--- src/rtl/tinyqv_irq_pkg.sv ---
// Shared CSR addresses, CSR op encodings and nibble helpers for the TinyQV interrupt controller.
package tinyqv_irq_pkg;

  localparam logic [11:0] CSR_MIE = 12'h304;
  localparam logic [11:0] CSR_MIP = 12'h344;
  localparam int          NIB_W   = 4;

  typedef enum logic [1:0] {
    CSR_OP_NONE  = 2'b00,
    CSR_OP_WRITE = 2'b01,
    CSR_OP_SET   = 2'b10,
    CSR_OP_CLEAR = 2'b11
  } csr_op_e;

  // Sub-cycle counter value at which a CSR bit position is on the nibble bus.
  function automatic logic [2:0] nib_of(input int bit_pos);
    return 3'(bit_pos / NIB_W);
  endfunction

  function automatic logic csr_apply(input csr_op_e op, input logic cur, input logic wbit);
    case (op)
      CSR_OP_WRITE: return wbit;
      CSR_OP_SET:   return cur | wbit;
      CSR_OP_CLEAR: return cur & ~wbit;
      default:      return cur;
    endcase
  endfunction

endpackage

--- src/rtl/tinyqv_irq_ctrl_if.sv ---
// Core-side bundle of the interrupt controller: nibble-serial CSR access, irq lines, status.
// vec_offset exists only when TINYQV_IRQ_VECTORED_EN is defined.
interface tinyqv_irq_ctrl_if #(
  parameter int NUM_IRQ = 4
);
  logic [2:0]         counter;
  logic [NUM_IRQ-1:0] irq_in;
  logic [11:0]        csr_addr;
  logic [1:0]         csr_op;
  logic [3:0]         csr_wdata;
  logic               take_irq;
  logic               global_ie;
  logic               clear_all;
  logic [3:0]         csr_rdata;
  logic               interrupt_pending;
  logic [3:0]         irq_id;
`ifdef TINYQV_IRQ_VECTORED_EN
  logic [6:0]         vec_offset;
`endif

  modport master (
    output counter, irq_in, csr_addr, csr_op, csr_wdata, take_irq, global_ie, clear_all,
    input  csr_rdata, interrupt_pending, irq_id
`ifdef TINYQV_IRQ_VECTORED_EN
    , input vec_offset
`endif
  );

  modport slave (
    input  counter, irq_in, csr_addr, csr_op, csr_wdata, take_irq, global_ie, clear_all,
    output csr_rdata, interrupt_pending, irq_id
`ifdef TINYQV_IRQ_VECTORED_EN
    , output vec_offset
`endif
  );

endinterface

--- src/rtl/tinyqv_irq_line.sv ---
// One interrupt line: SYNC_STAGES-deep synchroniser, rising-edge detect and sticky pending flop.
// Edge mode: pending one clock after the synchronised edge; level mode: mip is the synchronised input.
module tinyqv_irq_line
  import tinyqv_irq_pkg::*;
#(
  parameter logic EDGE        = 1'b1,
  parameter int   SYNC_STAGES = 0
) (
  input  logic    clk,
  input  logic    rstn,
  input  logic    i_irq,
  input  logic    i_clear_all,
  input  logic    i_csr_wr,
  input  csr_op_e i_csr_op,
  input  logic    i_wbit,
  output logic    o_mip
);

  logic w_irq_s;
  logic w_edge;
  logic w_pend_csr;
  logic r_prev;
  logic r_pend;

  if (SYNC_STAGES == 0) begin : g_nosync
    assign w_irq_s = i_irq;
  end else begin : g_sync
    logic [SYNC_STAGES-1:0] r_sync;
    always_ff @(posedge clk or negedge rstn) begin
      if (!rstn) r_sync <= '0;
      else       r_sync <= SYNC_STAGES'({r_sync, i_irq});
    end
    assign w_irq_s = r_sync[SYNC_STAGES-1];
  end

  assign w_edge     = w_irq_s & ~r_prev;
  assign w_pend_csr = i_csr_wr ? csr_apply(i_csr_op, r_pend, i_wbit) : r_pend;

  // OR-ing the edge after the CSR update means a same-cycle clear never drops an edge.
  always_ff @(posedge clk or negedge rstn) begin
    if (!rstn) begin
      r_prev <= 1'b0;
      r_pend <= 1'b0;
    end else begin
      r_prev <= w_irq_s;
      r_pend <= i_clear_all ? 1'b0 : (w_pend_csr | w_edge);
    end
  end

  assign o_mip = EDGE ? r_pend : w_irq_s;

endmodule

--- src/rtl/tinyqv_irq_ctrl.sv ---
// NUM_IRQ-line interrupt controller with nibble-serial mie/mip CSRs and take-time priority latch.
// Optional TINYQV_IRQ_VECTORED_EN adds a registered vec_offset; no backpressure, CSR nibble per clock.
module tinyqv_irq_ctrl
  import tinyqv_irq_pkg::*;
#(
  parameter int          NUM_IRQ     = 4,
  parameter int          IRQ_BASE    = 16,
  parameter logic [15:0] EDGE_MASK   = 16'h0003,
  parameter int          SYNC_STAGES = 0
) (
  input logic              clk,
  input logic              rstn,
  tinyqv_irq_ctrl_if.slave bus
);

  csr_op_e            w_op;
  logic               w_mie_wr;
  logic               w_mip_wr;
  logic [NUM_IRQ-1:0] r_mie;
  logic [NUM_IRQ-1:0] w_mie_nxt;
  logic [NUM_IRQ-1:0] w_mip;
  logic [NUM_IRQ-1:0] w_act;
  logic [31:0]        w_mie32;
  logic [31:0]        w_mip32;
  logic [31:0]        w_rd32;
  logic               w_hit;
  logic [3:0]         w_lowest;
  logic [3:0]         r_irq_id;

  assign w_op     = csr_op_e'(bus.csr_op);
  assign w_mie_wr = (bus.csr_addr == CSR_MIE) && (w_op != CSR_OP_NONE);
  assign w_mip_wr = (bus.csr_addr == CSR_MIP) && (w_op != CSR_OP_NONE);

  for (genvar i = 0; i < NUM_IRQ; i++) begin : g_line
    localparam logic [2:0] NIB = nib_of(IRQ_BASE + i);
    logic w_nib;
    assign w_nib = (bus.counter == NIB);
    assign w_mie_nxt[i] = (w_mie_wr && w_nib) ? csr_apply(w_op, r_mie[i], bus.csr_wdata[i % 4])
                                              : r_mie[i];

    tinyqv_irq_line #(
      .EDGE        (EDGE_MASK[i]),
      .SYNC_STAGES (SYNC_STAGES)
    ) u_line (
      .clk         (clk),
      .rstn        (rstn),
      .i_irq       (bus.irq_in[i]),
      .i_clear_all (bus.clear_all),
      .i_csr_wr    (w_mip_wr && w_nib),
      .i_csr_op    (w_op),
      .i_wbit      (bus.csr_wdata[i % 4]),
      .o_mip       (w_mip[i])
    );
  end

  always_ff @(posedge clk or negedge rstn) begin
    if (!rstn)              r_mie <= '0;
    else if (bus.clear_all) r_mie <= '0;
    else                    r_mie <= w_mie_nxt;
  end

  assign w_mie32       = 32'(r_mie) << IRQ_BASE;
  assign w_mip32       = 32'(w_mip) << IRQ_BASE;
  assign w_rd32        = (bus.csr_addr == CSR_MIE) ? w_mie32 :
                         (bus.csr_addr == CSR_MIP) ? w_mip32 : '0;
  assign bus.csr_rdata = w_rd32[{bus.counter, 2'b00} +: 4];

  assign w_act                 = w_mip & r_mie;
  assign bus.interrupt_pending = bus.global_ie && (|w_act);

  // Scan downwards so the lowest enabled pending line wins.
  always_comb begin
    w_hit    = 1'b0;
    w_lowest = '0;
    for (int i = NUM_IRQ - 1; i >= 0; i--) begin
      if (w_act[i]) begin
        w_hit    = 1'b1;
        w_lowest = 4'(i);
      end
    end
  end

  always_ff @(posedge clk or negedge rstn) begin
    if (!rstn)                                               r_irq_id <= '0;
    else if (bus.take_irq && (bus.counter == 3'd0) && w_hit) r_irq_id <= w_lowest;
  end
  assign bus.irq_id = r_irq_id;

`ifdef TINYQV_IRQ_VECTORED_EN
  logic [6:0] r_vec_offset;
  always_ff @(posedge clk or negedge rstn) begin
    if (!rstn)                                               r_vec_offset <= '0;
    else if (bus.take_irq && (bus.counter == 3'd0) && w_hit) r_vec_offset <= 7'((IRQ_BASE + int'(w_lowest)) * 4);
  end
  assign bus.vec_offset = r_vec_offset;
`endif

endmodule

--- src/flat_wrapper.sv ---
// flat-port wrapper written by rule: the top's interface ports become plain ports
module tinyqv_irq_ctrl_flat import tinyqv_irq_pkg::*;
#(
  parameter int          NUM_IRQ     = 4,
  parameter int          IRQ_BASE    = 16,
  parameter logic [15:0] EDGE_MASK   = 16'h0003,
  parameter int          SYNC_STAGES = 0
)
  (clk, rstn, bus_counter, bus_irq_in, bus_csr_addr, bus_csr_op, bus_csr_wdata, bus_take_irq, bus_global_ie, bus_clear_all, bus_csr_rdata, bus_interrupt_pending, bus_irq_id);
  tinyqv_irq_ctrl_if #(.NUM_IRQ(NUM_IRQ)) bus_i ();
  input logic clk;
  input logic rstn;
  input wire logic [$bits(bus_i.counter)-1:0] bus_counter;
  input wire logic [$bits(bus_i.irq_in)-1:0] bus_irq_in;
  input wire logic [$bits(bus_i.csr_addr)-1:0] bus_csr_addr;
  input wire logic [$bits(bus_i.csr_op)-1:0] bus_csr_op;
  input wire logic [$bits(bus_i.csr_wdata)-1:0] bus_csr_wdata;
  input wire logic [$bits(bus_i.take_irq)-1:0] bus_take_irq;
  input wire logic [$bits(bus_i.global_ie)-1:0] bus_global_ie;
  input wire logic [$bits(bus_i.clear_all)-1:0] bus_clear_all;
  output wire logic [$bits(bus_i.csr_rdata)-1:0] bus_csr_rdata;
  output wire logic [$bits(bus_i.interrupt_pending)-1:0] bus_interrupt_pending;
  output wire logic [$bits(bus_i.irq_id)-1:0] bus_irq_id;
  assign bus_i.counter = bus_counter;
  assign bus_i.irq_in = bus_irq_in;
  assign bus_i.csr_addr = bus_csr_addr;
  assign bus_i.csr_op = bus_csr_op;
  assign bus_i.csr_wdata = bus_csr_wdata;
  assign bus_i.take_irq = bus_take_irq;
  assign bus_i.global_ie = bus_global_ie;
  assign bus_i.clear_all = bus_clear_all;
  assign bus_csr_rdata = bus_i.csr_rdata;
  assign bus_interrupt_pending = bus_i.interrupt_pending;
  assign bus_irq_id = bus_i.irq_id;
  tinyqv_irq_ctrl #(.NUM_IRQ(NUM_IRQ), .IRQ_BASE(IRQ_BASE), .EDGE_MASK(EDGE_MASK), .SYNC_STAGES(SYNC_STAGES)) u_core (.clk(clk), .rstn(rstn), .bus(bus_i));
endmodule
--- config.mk ---
export PLATFORM = asap7
export DESIGN_NAME = tinyqv_irq_ctrl_flat
export DESIGN_NICKNAME = d
export VERILOG_FILES = /design/src/rtl/tinyqv_irq_pkg.sv /design/src/rtl/tinyqv_irq_ctrl_if.sv /design/src/rtl/tinyqv_irq_line.sv /design/src/rtl/tinyqv_irq_ctrl.sv /design/src/flat_wrapper.sv
export SDC_FILE = /design/constraint.sdc
export NUM_CORES = 1
export LEC_CHECK = 0
export BUFFER_PORTS_ARGS = -buffer_cell BUFx2_ASAP7_75t_R
export CORE_ASPECT_RATIO = 0.9
export CORE_MARGIN = 3
export CORE_UTILIZATION = 52
export CORNER = TC
export CTS_CLUSTER_SIZE = 30
export DETAILED_ROUTE_END_ITERATION = 7
export PLACE_DENSITY = 0.95
export REMOVE_ABC_BUFFERS = 1
export SYNTH_ARGS = -nofsm -noshare
export SYNTH_HDL_FRONTEND = slang
export SYNTH_HIERARCHICAL = 1
export SYNTH_MINIMUM_KEEP_SIZE = 0
export SYNTH_SLANG_ARGS = --single-unit
--- constraint.sdc ---
# times in ps, capacitances in fF
create_clock -name clk -period 550 [get_ports clk]
set_input_delay 137.5 -clock clk [delete_from_list [all_inputs] [get_ports clk]]
set_output_delay 137.5 -clock clk [all_outputs]
set_load 10 [all_outputs]
==> results of run 1 <==
[sequential cells by signal, summed over array words and instances, names as in the netlist]
name,cells
u_core/g_line.u_line/r_prev,2
u_core/bus.irq_id,2
u_core/r_mie,4
u_core/g_line.u_line/o_mip,2
[synth_stat cells, types with 2 or more instances]
| cell type | count | area (µm²) |
|---|---|---|
| AOI22x1 | 2 | 0.2916 |
| OA21x2 | 3 | 0.3062 |
| INVx1 | 25 | 1.094 |
| BUFx2 | 4 | 0.2916 |
| DFFASRHQNx1 | 10 | 3.791 |
| TIEHIx1 | 3 | 0.1312 |
| AO22x1 | 4 | 0.5249 |
| OAI21x1 | 2 | 0.2333 |
| AO32x1 | 6 | 0.6998 |
| AOI21x1 | 2 | 0.2333 |
| OA211x2 | 4 | 0.4666 |
| AND2x2 | 9 | 0.7873 |
| AND3x1 | 2 | 0.1750 |
| NOR2x1 | 8 | 0.6998 |
| AO21x1 | 2 | 0.1750 |
| AOI211x1 | 2 | 0.3499 |
| OR3x1 | 4 | 0.3499 |
| XOR2x2 | 2 | 0.3208 |
[per-layer routing]
metal	share of wire	routed length, µm	up-vias	global-route usage
M6	0	0	0	0
M5	0.15	52	0	0.03833
M1	-	-	405	-
M2	0.31	103	515	0.05948
M4	0.14	47	24	0.02090
M3	0.40	133	82	0.06108
M7	0	0	-	0
[how the worst min path moves through the flow]
stage / startpoint / endpoint / slack, ps / cells after the start
after CTS: u_core/bus.irq_id[0] / u_core/bus.irq_id[0] / 71 / 2
final: u_core/bus.irq_id[0] / u_core/bus.irq_id[0] / 70 / 2
after global routing: u_core/bus.irq_id[0] / u_core/bus.irq_id[0] / 73 / 2
after detailed placement: u_core/bus.irq_id[0] / u_core/bus.irq_id[0] / 71 / 2
after global placement: u_core/bus.irq_id[0] / u_core/bus.irq_id[0] / 70 / 2
after floorplan: u_core/bus.irq_id[1] / u_core/bus.irq_id[1] / 69 / 2
[final cells by class]
cell class              count  area [µm²]  area share
inverters                  25       1.094     0.07075
multi-input cells          57       6.328      0.4094
well taps                  30      0.8748     0.05660
repair buffers             36       2.624      0.1698
flip-flops and latches     10       3.791      0.2453
tie cells                  12      0.5249     0.03396
clock buffers               3      0.2187     0.01415
[tightest hold or removal path: stages, from the launching register on]
cell and delay [ps]:
DFFASRHQNx1 53, INVx1 10, AO21x1 21
[logic make-up (layout without fill, tap and decap cells)]
logic type,count (synthesis),after routing,share of synthesized area
AND/OR/NAND/NOR,28,28,0.2335
other,4,12,0.01498
AO/OA/AOI/OAI,27,27,0.2809
buffers and inverters,29,64,0.1186
XOR/XNOR,2,2,0.02747
flip-flops,10,10,0.3246
[per-stage QoR]
step,power (mW),instances,hold slack (ps),worst slack (ps)
after detailed placement,0.02731,170,70.86,78.96
after global placement,0.02711,170,70.44,85.08
after CTS,0.03942,173,70.76,78.94
after floorplan,0.02146,104,68.93,126.4
final,0.03952,173,69.68,79.36
after global routing,0.04110,173,72.83,75.07
[power groups by stage]
stage          logic, mW  clock network, mW  registers (mW)
2_1_floorplan    0.00610                  0          0.0154
3_3_place_gp      0.0117                  0          0.0154
3_5_place_dp      0.0119                  0          0.0154
4_1_cts           0.0119             0.0125          0.0150
5_1_grt           0.0126             0.0134          0.0151
6_report          0.0120             0.0125          0.0150
==> flow_summary.json, run 1 <==
{
  "outcome": "finished, final reports clean",
  "syn_to_final_growth_pct": 32.33,
  "crit_path_end": "bus_csr_rdata[3]",
  "critPathArrivalTime_ps": 333,
  "cp.buffers_inverters": 2,
  "fillers": 113,
  "wl_per_cell_um": 1.942,
  "cts_hold_buf": 0,
  "tns_ps": 0,
  "fin_nets": 175,
  "rsz0062_at_grt": "false",
  "grt_overflow_total": 0,
  "cts_resized": 0,
  "crit_top_cell": "BUFx2",
  "drive_above_1_share": 0.4196,
  "cp-end-kind": "output pin",
  "avgViaCountPerCell": 5.931,
  "htreeDepth": 1,
  "die_h_um": 10.50,
  "power_frac_comb": 0.303,
  "fin_worst_skew_ps": 2.636,
  "finish.instance_area_um2": 15.45,
  "pwr-share-seq": 0.381,
  "setup_viol": 0,
  "fmax_mhz": 2125,
  "syn-cell-area_um2": 11.68,
  "power.share.clock": 0.316,
  "slew_headroom": 0.8363,
  "drtIter0Drc": 18,
  "period_share": 0.8557,
  "r2r-start": "u_core/r_mie[3]",
  "grt_usage": 0.03587,
  "cts_tree": "done",
  "synth_cell_types": 24,
  "crit_type": "primary input to output pin",
  "antenna_cells": 0,
  "ys_async_sr_fraction": 1.000,
  "clk_latency_ps": 39,
  "postCtsSetupBuffers": 0,
  "die-area_um2": 115.4,
  "drtAntennaViolNets": 0,
  "grt_max_degree": 12,
  "cpPeakStageDelay_ps": 44,
  "wirelength_um": 336,
  "ys_ff_latch": 10,
  "dieWidth_um": 11.00,
  "final_core_utilization": 0.7681,
  "reg2reg_setup_slack_ps": 355,
  "synth_area_per_cell_um2": 0.1168,
  "power_density_nw_per_um2": 2557,
  "clock_sinks": 10,
  "dr.pass1.iters": 4,
  "maxCapViolations": 0,
  "synthesis.instances": 100,
  "rr_endpoint": "u_core/bus.irq_id[0]",
  "cts_root_buf": "BUFx2",
  "ys.warnings.count": 37,
  "yosysSeqAreaShare": 0.3246,
  "path_clk_slew_ps": 17,
  "hold_viol": 0,
  "worst_pin_slew_ps": 52.37,
  "netSwitchingFraction": 0.3553,
  "io_pins": 39,
  "gp_congestion": 0.4650,
  "timing.critical_path.fanout_max": 4,
  "crit_chain": "BUFx2, NOR2x1, AND4x2, AND3x1, AO22x1, AND2x2, BUFx2",
  "cts_buffers": 3,
  "p_int_mw": 0.02547,
  "mostFrequentLayoutCells": "39 x BUFx2, 25 x INVx1, 10 x DFFASRHQNx1, 10 x TIEHIx1, 9 x AND2x2",
  "p_sw_mw": 0.01404,
  "grt_pass1_vias": 1030,
  "grt_pass1_wl_um": 511,
  "vias": 1026,
  "critPathRequiredTime_ps": 413,
  "crit_path_start_kind": "primary input",
  "fin_crit_ps": 470.6,
  "p_leak_nw": 11.05,
  "final_common_cell": "BUFx2",
  "slowest_stage": "AND4x2",
  "path_delay_family": "simple AND/OR/NAND/NOR gates",
  "core_um2": 20.12,
  "hpwl_um": 300.7,
  "setup.worst_path.start": "bus_csr_addr[0]",
  "drcViolationCount": 0,
  "hold_path_class": "flop to flop",
  "crit_cells": 7,
  "ir_drop_mv": 1.222,
  "port-buffer-count": 36,
  "yosys_most_used_dff": "DFFASRHQNx1",
  "r2r.worst_path.cells": 5,
  "place_area_um2": 15.24,
  "finalMaxSlewViolations": 0,
  "cts_buffer_depth": 2,
  "core.rowCount": 15,
  "initial_utilization": 0.5805
}
Power figures use the tool's default switching activity.
==> inputs of run 2 (changes only) <==
ABC_AREA = 1   (was not set)
CAP_MARGIN = 20   (was not set)
CORE_UTILIZATION = 55   (was 52)
MAX_ROUTING_LAYER = M5   (was not set)
==> run 2 against run 1 <==
Via count up 15%. Design area up 22%. First-iteration DRC count down 50%. Critical endpoint unchanged.
==> flow_summary.json, run 2 <==
{
  "timing.critical_path.fanout_max": 6,
  "hold_path_class": "flop to flop",
  "final_common_cell": "BUFx2",
  "p_total_mw": 0.05018,
  "ys_async_sr_fraction": 1.000,
  "synthTopCellsByCount": "22 x INVx1, 17 x NOR2x1, 13 x AOI21x1, 10 x DFFASRHQNx1, 10 x NAND2x1",
  "whs_ps": 62.65,
  "core.rowCount": 17,
  "crit_path_start_kind": "primary input",
  "maxCapViolations": 0,
  "htreeDepth": 1,
  "cts_resized": 0,
  "core_um2": 24.79,
  "dr.pass1.iters": 2,
  "slew_headroom": 0.8214,
  "cts_tree": "done",
  "gp_congestion": 0.4751,
  "cpPeakStageDelay_ps": 35,
  "fmax_mhz": 2171,
  "setup_viol": 0,
  "period_share": 0.8373,
  "yosys_most_used_dff": "DFFASRHQNx1",
  "critPathArrivalTime_ps": 323,
  "synth_area_leader_cell": "DFFASRHQNx1",
  "p_leak_nw": 13.09,
  "grt_overflow_total": 0,
  "critPathRequiredTime_ps": 413,
  "clock_sinks": 10,
  "power_density_nw_per_um2": 2672,
  "avgViaCountPerCell": 5.705,
  "ys.warnings.count": 37,
  "cts_hold_buf": 0,
  "grt_pass1_wl_um": 578,
  "antenna_cells": 0,
  "initial_utilization": 0.5971,
  "mostFrequentLayoutCells": "39 x BUFx2, 22 x INVx1, 17 x NOR2x1",
  "synth_cell_types": 25,
  "crit_chain": "BUFx2, INVx2, NOR2x1, NAND2x1, NOR2x2, NAND2x2, NOR2x1, OA21x2, BUFx2",
  "syn_to_final_growth_pct": 26.89,
  "wirelength_um": 377,
  "worst_pin_slew_ps": 57.15,
  "path_delay_family": "simple AND/OR/NAND/NOR gates",
  "dieWidth_um": 11.47,
  "drive_above_1_share": 0.3526,
  "crit_type": "primary input to output pin",
  "largest_reg_flops": 4,
  "drtAntennaViolNets": 0,
  "postCtsSetupBuffers": 0,
  "rsz0062_at_grt": "false",
  "slowest_stage": "BUFx2",
  "io_pins": 39,
  "path_clk_slew_ps": 19,
  "clk_latency_ps": 39,
  "largest-register": "u_core/r_mie",
  "hold_viol": 0,
  "grt_usage": 0.04648,
  "finalMaxSlewViolations": 0,
  "drtIter0Drc": 9,
  "ir_drop_mv": 1.670,
  "tns_ps": 0,
  "cts_buffer_depth": 2,
  "yosysSeqAreaShare": 0.2562,
  "cts_buffers": 3,
  "vias": 1181,
  "cts_root_buf": "BUFx2",
  "port-buffer-count": 36,
  "synthTopCellsByArea": "DFFASRHQNx1 26%, AOI21x1 10%, NOR2x1 10%",
  "outcome": "finished, final reports clean",
  "drcViolationCount": 0,
  "cp.buffers_inverters": 3,
  "grt_max_degree": 11,
  "fin_worst_skew_ps": 0.7020,
  "synth_area_per_cell_um2": 0.1138,
  "fillers": 127,
  "fin_crit_ps": 460.5,
  "yosysMostFrequentCell": "INVx1",
  "ys_ff_latch": 10,
  "synthesis.instances": 130,
  "die_h_um": 10.92,
  "die-area_um2": 125.2,
  "hpwl_um": 347.6,
  "cp-end-kind": "output pin",
  "grt_pass1_vias": 1174,
  "fin_nets": 204,
  "yosysTopAreaCellShare": 0.2562,
  "final_core_utilization": 0.7576,
  "wl_per_cell_um": 1.821,
  "syn-cell-area_um2": 14.80
}
run 2: report_power, final:
part,internal (mW),switching (mW),total [mW],leakage (nW)
sequential,0.0144,0.000265,0.0146,1.53
combinational,0.00575,0.0106,0.0163,11.1
clock,0.0116,0.00762,0.0192,0.443
total,0.0317,0.0184,0.0502,13.1
run 2: kinds of logic (layout without fill, tap and decap cells):
group / count (synthesis) / in the layout / synth area share
AND/OR/NAND/NOR: 50 / 50 / 0.3389
other: 4 / 12 / 0.01182
XOR/XNOR: 2 / 2 / 0.02365
buffers and inverters: 32 / 67 / 0.1113
flip-flops: 10 / 10 / 0.2562
AO/OA/AOI/OAI: 32 / 32 / 0.2581
run 2: worst reg2reg max path, stage delays in order, from the launching register on:
cell and delay (ps):
DFFASRHQNx1 73, INVx1 25, NAND2x1 18, OAI21x1 17
NOR2x1 17, NOR2x1 19, NOR2x1 15, AOI21x1 13
run 2: final timing paths:
path                                      start                              to  slack [ps]  depth (start not counted)
min in group asynchronous                  rstn  u_core/g_line[0].u_line/r_prev          92                          1
worst min register to register  u_core/r_mie[1]                 u_core/r_mie[1]          63                          1
worst max-delay path            bus_csr_addr[2]                bus_csr_rdata[3]          89                          9
worst max register to register  u_core/r_mie[1]            u_core/bus.irq_id[0]         338                          7
worst min-delay path            u_core/r_mie[1]                 u_core/r_mie[1]          63                          1
max in group asynchronous                  rstn                 u_core/r_mie[3]         440                          1
run 2: area by class of cell:
class                      instances  area (µm²)  share of cell area
multi-input combinational         84       9.185              0.4891
sequential                        10       3.791              0.2019
inverter                          27       1.268             0.06755
timing repair buffer              36       2.624              0.1398
tie                               12      0.5249             0.02795
clock buffer                       4      0.3937             0.02096
tap                               34      0.9914             0.05280
run 2: metal layers:
layer	up-vias	share of wire	track usage	wire length, µm
M1	475	-	-	-
M2	622	0.34	0.06532	128
M3	60	0.44	0.06638	165
M4	24	0.093	0.02023	35
M5	0	0.13	0.02435	48
M6	0	0	-	0
M7	-	0	-	0
run 2: metrics by stage:
| stage | setup WS [ps] | std cells | cell area [µm²] |
|---|---|---|---|
| 2_1_floorplan | 142.4 | 133 | 14.77 |
| 3_3_place_gp | 98.25 | 203 | 18.39 |
| 3_5_place_dp | 91.50 | 203 | 18.39 |
| 4_1_cts | 91.23 | 207 | 18.78 |
| 5_1_grt | 85.60 | 207 | 18.78 |
| 6_report | 89.46 | 207 | 18.78 |
==> inputs of run 3 (changes only) <==
CORE_UTILIZATION = 51   (was 55)
PLACE_DENSITY = 0.92   (was 0.95)
clock period = 470 ps   (was 550 ps; I/O delays follow)
==> run 3 against run 2 <==
Clock power is 16% higher. Register-to-register slack worse by 82 ps. Design area is 0.31% higher. Via count is 3.5% lower. Clock-buffer cell count stayed put. Highest routed layer unchanged. Critical path depth stayed put. Largest power group unchanged. First-iteration DRC count is 44% lower. Flip-flop and latch count stayed put. Setup slack worse by 34 ps. Utilization is 6.7 points lower. Combinational power is 17% higher.
==> flow_summary.json, run 3 (synthesis gave the netlist of run 2 again) <==
{
  "outcome": "finished, final reports clean",
  "cts_root_buf": "BUFx2",
  "cts_buffers": 3,
  "crit_path_start_kind": "primary input",
  "htreeDepth": 1,
  "p_total_mw": 0.05846,
  "clk_latency_ps": 40,
  "fmax_mhz": 2409,
  "fillers": 149,
  "hpwl_um": 329.8,
  "antenna_cells": 0,
  "crit_chain": "BUFx2, INVx2, NOR2x1, NAND2x1, NOR2x2, NAND2x2, NOR2x1, OA21x2, BUFx2",
  "drtAntennaViolNets": 0,
  "grt_pass1_wl_um": 543,
  "gp_congestion": 0.5146,
  "fin_crit_ps": 415.0,
  "tns_ps": 0,
  "grt_pass1_vias": 1132,
  "core.rowCount": 18,
  "drive_above_1_share": 0.3526,
  "drcViolationCount": 0,
  "wirelength_um": 351,
  "path_clk_slew_ps": 19,
  "post-place-ws_ps": 53.95,
  "setup_ws_ps": 54.97,
  "cp-end-kind": "output pin",
  "cts_tree": "done",
  "slew_headroom": 0.8258,
  "finalMaxSlewViolations": 0,
  "largest_reg_flops": 4,
  "largest-register": "u_core/r_mie",
  "multi_input_area_um2": 9.185,
  "maxCapViolations": 0,
  "grt_overflow_total": 0,
  "maxUsedRoutingLayer": "M5",
  "cts_buffer_depth": 2,
  "mostFrequentLayoutCells": "39 x BUFx2, 22 x INVx1, 17 x NOR2x1",
  "worst_pin_slew_ps": 55.75,
  "rsz0062_at_grt": "false",
  "hold_path_class": "flop to flop",
  "slowest_stage": "BUFx2",
  "netSwitchingFraction": 0.3647,
  "avgViaCountPerCell": 5.455,
  "postCtsSetupBuffers": 0,
  "syn_to_final_growth_pct": 27.29,
  "critPathRequiredTime_ps": 353,
  "grt_usage": 0.04291,
  "ir_drop_mv": 1.651,
  "drtIter0Drc": 5,
  "power.share.clock": 0.382,
  "io_pins": 39,
  "p_sw_mw": 0.02132,
  "power_density_nw_per_um2": 3103,
  "core_um2": 27.29,
  "period_share": 0.8830,
  "cts_resized": 0,
  "die-area_um2": 129.7,
  "hold_viol": 0,
  "timing.critical_path.fanout_max": 6,
  "regArea_um2": 3.791,
  "cts_hold_buf": 0,
  "clock_sinks": 10,
  "cpPeakStageDelay_ps": 35,
  "grt_max_degree": 11,
  "vias": 1140,
  "dr.pass1.iters": 2,
  "p_leak_nw": 13.09,
  "wl_per_cell_um": 1.679,
  "p_int_mw": 0.03712,
  "initial_utilization": 0.5422,
  "crit_type": "primary input to output pin",
  "die_h_um": 11.11,
  "m4_wirelength_um": 42,
  "pwr-share-seq": 0.293,
  "final_core_utilization": 0.6902,
  "dieWidth_um": 11.68,
  "wl_m3_um": 155,
  "fin_worst_skew_ps": 2.579,
  "power_frac_comb": 0.325,
  "wl_m2_um": 110,
  "setup_viol": 0,
  "critPathArrivalTime_ps": 298,
  "fin_nets": 204,
  "port-buffer-count": 36,
  "final_common_cell": "BUFx2"
}
==> run 3: cell counts in the layout (fill, tap and decap cells not counted) <==
No cell type changed its count.
==> run 3: critical path, delay by kind of cell <==
family	cells	cell delay, ps
buf+inv	3	62
compound gates	1	26
simple gates	5	89
==> run 3: routing by layer <==
layer	up-vias	track usage
M7	-	-
M6	0	-
M5	0	0.02365
M4	27	0.01908
M3	74	0.06183
M2	562	0.05826
M1	477	-
==> run 3: cell type report <==
| class | instances | area share |
|---|---|---|
| sequential | 10 | 0.2012 |
| tie | 12 | 0.02786 |
| multi-input combinational | 84 | 0.4876 |
| tap | 36 | 0.05573 |
| clock buffer | 4 | 0.02090 |
| inverter | 27 | 0.06734 |
| timing repair buffer | 36 | 0.1393 |
==> run 3: power by group through the flow <==
stage / Clock (mW) / Sequential (mW) / Combinational [mW]
after floorplan: 0 / 0.0175 / 0.0108
after global placement: 0 / 0.0176 / 0.0187
after detailed placement: 0 / 0.0176 / 0.0190
after CTS: 0.0225 / 0.0171 / 0.0191
after global routing: 0.0231 / 0.0171 / 0.0200
final: 0.0223 / 0.0171 / 0.0190
==> run 3: worst paths after layout <==
path                       slack (ps)                       endpoint             from  depth (start not counted)
setup / recovery                   55               bus_csr_rdata[2]  bus_csr_addr[2]                          9
hold / removal                     64                u_core/r_mie[1]  u_core/r_mie[1]                          1
setup reg to reg                  256           u_core/bus.irq_id[0]  u_core/r_mie[1]                          7
hold reg to reg                    64                u_core/r_mie[1]  u_core/r_mie[1]                          1
max in group asynchronous         381  u_core/g_line[1].u_line/o_mip             rstn                          1
min in group asynchronous          73           u_core/bus.irq_id[0]             rstn                          1
==> run 3: through the flow <==
stage / hold slack (ps) / cell area (µm²) / instances
2_1_floorplan: 60.04 / 14.77 / 133
3_3_place_gp: 63.10 / 18.44 / 205
3_5_place_dp: 64.76 / 18.44 / 205
4_1_cts: 64.01 / 18.84 / 209
5_1_grt: 66.11 / 18.84 / 209
6_report: 64.27 / 18.84 / 209
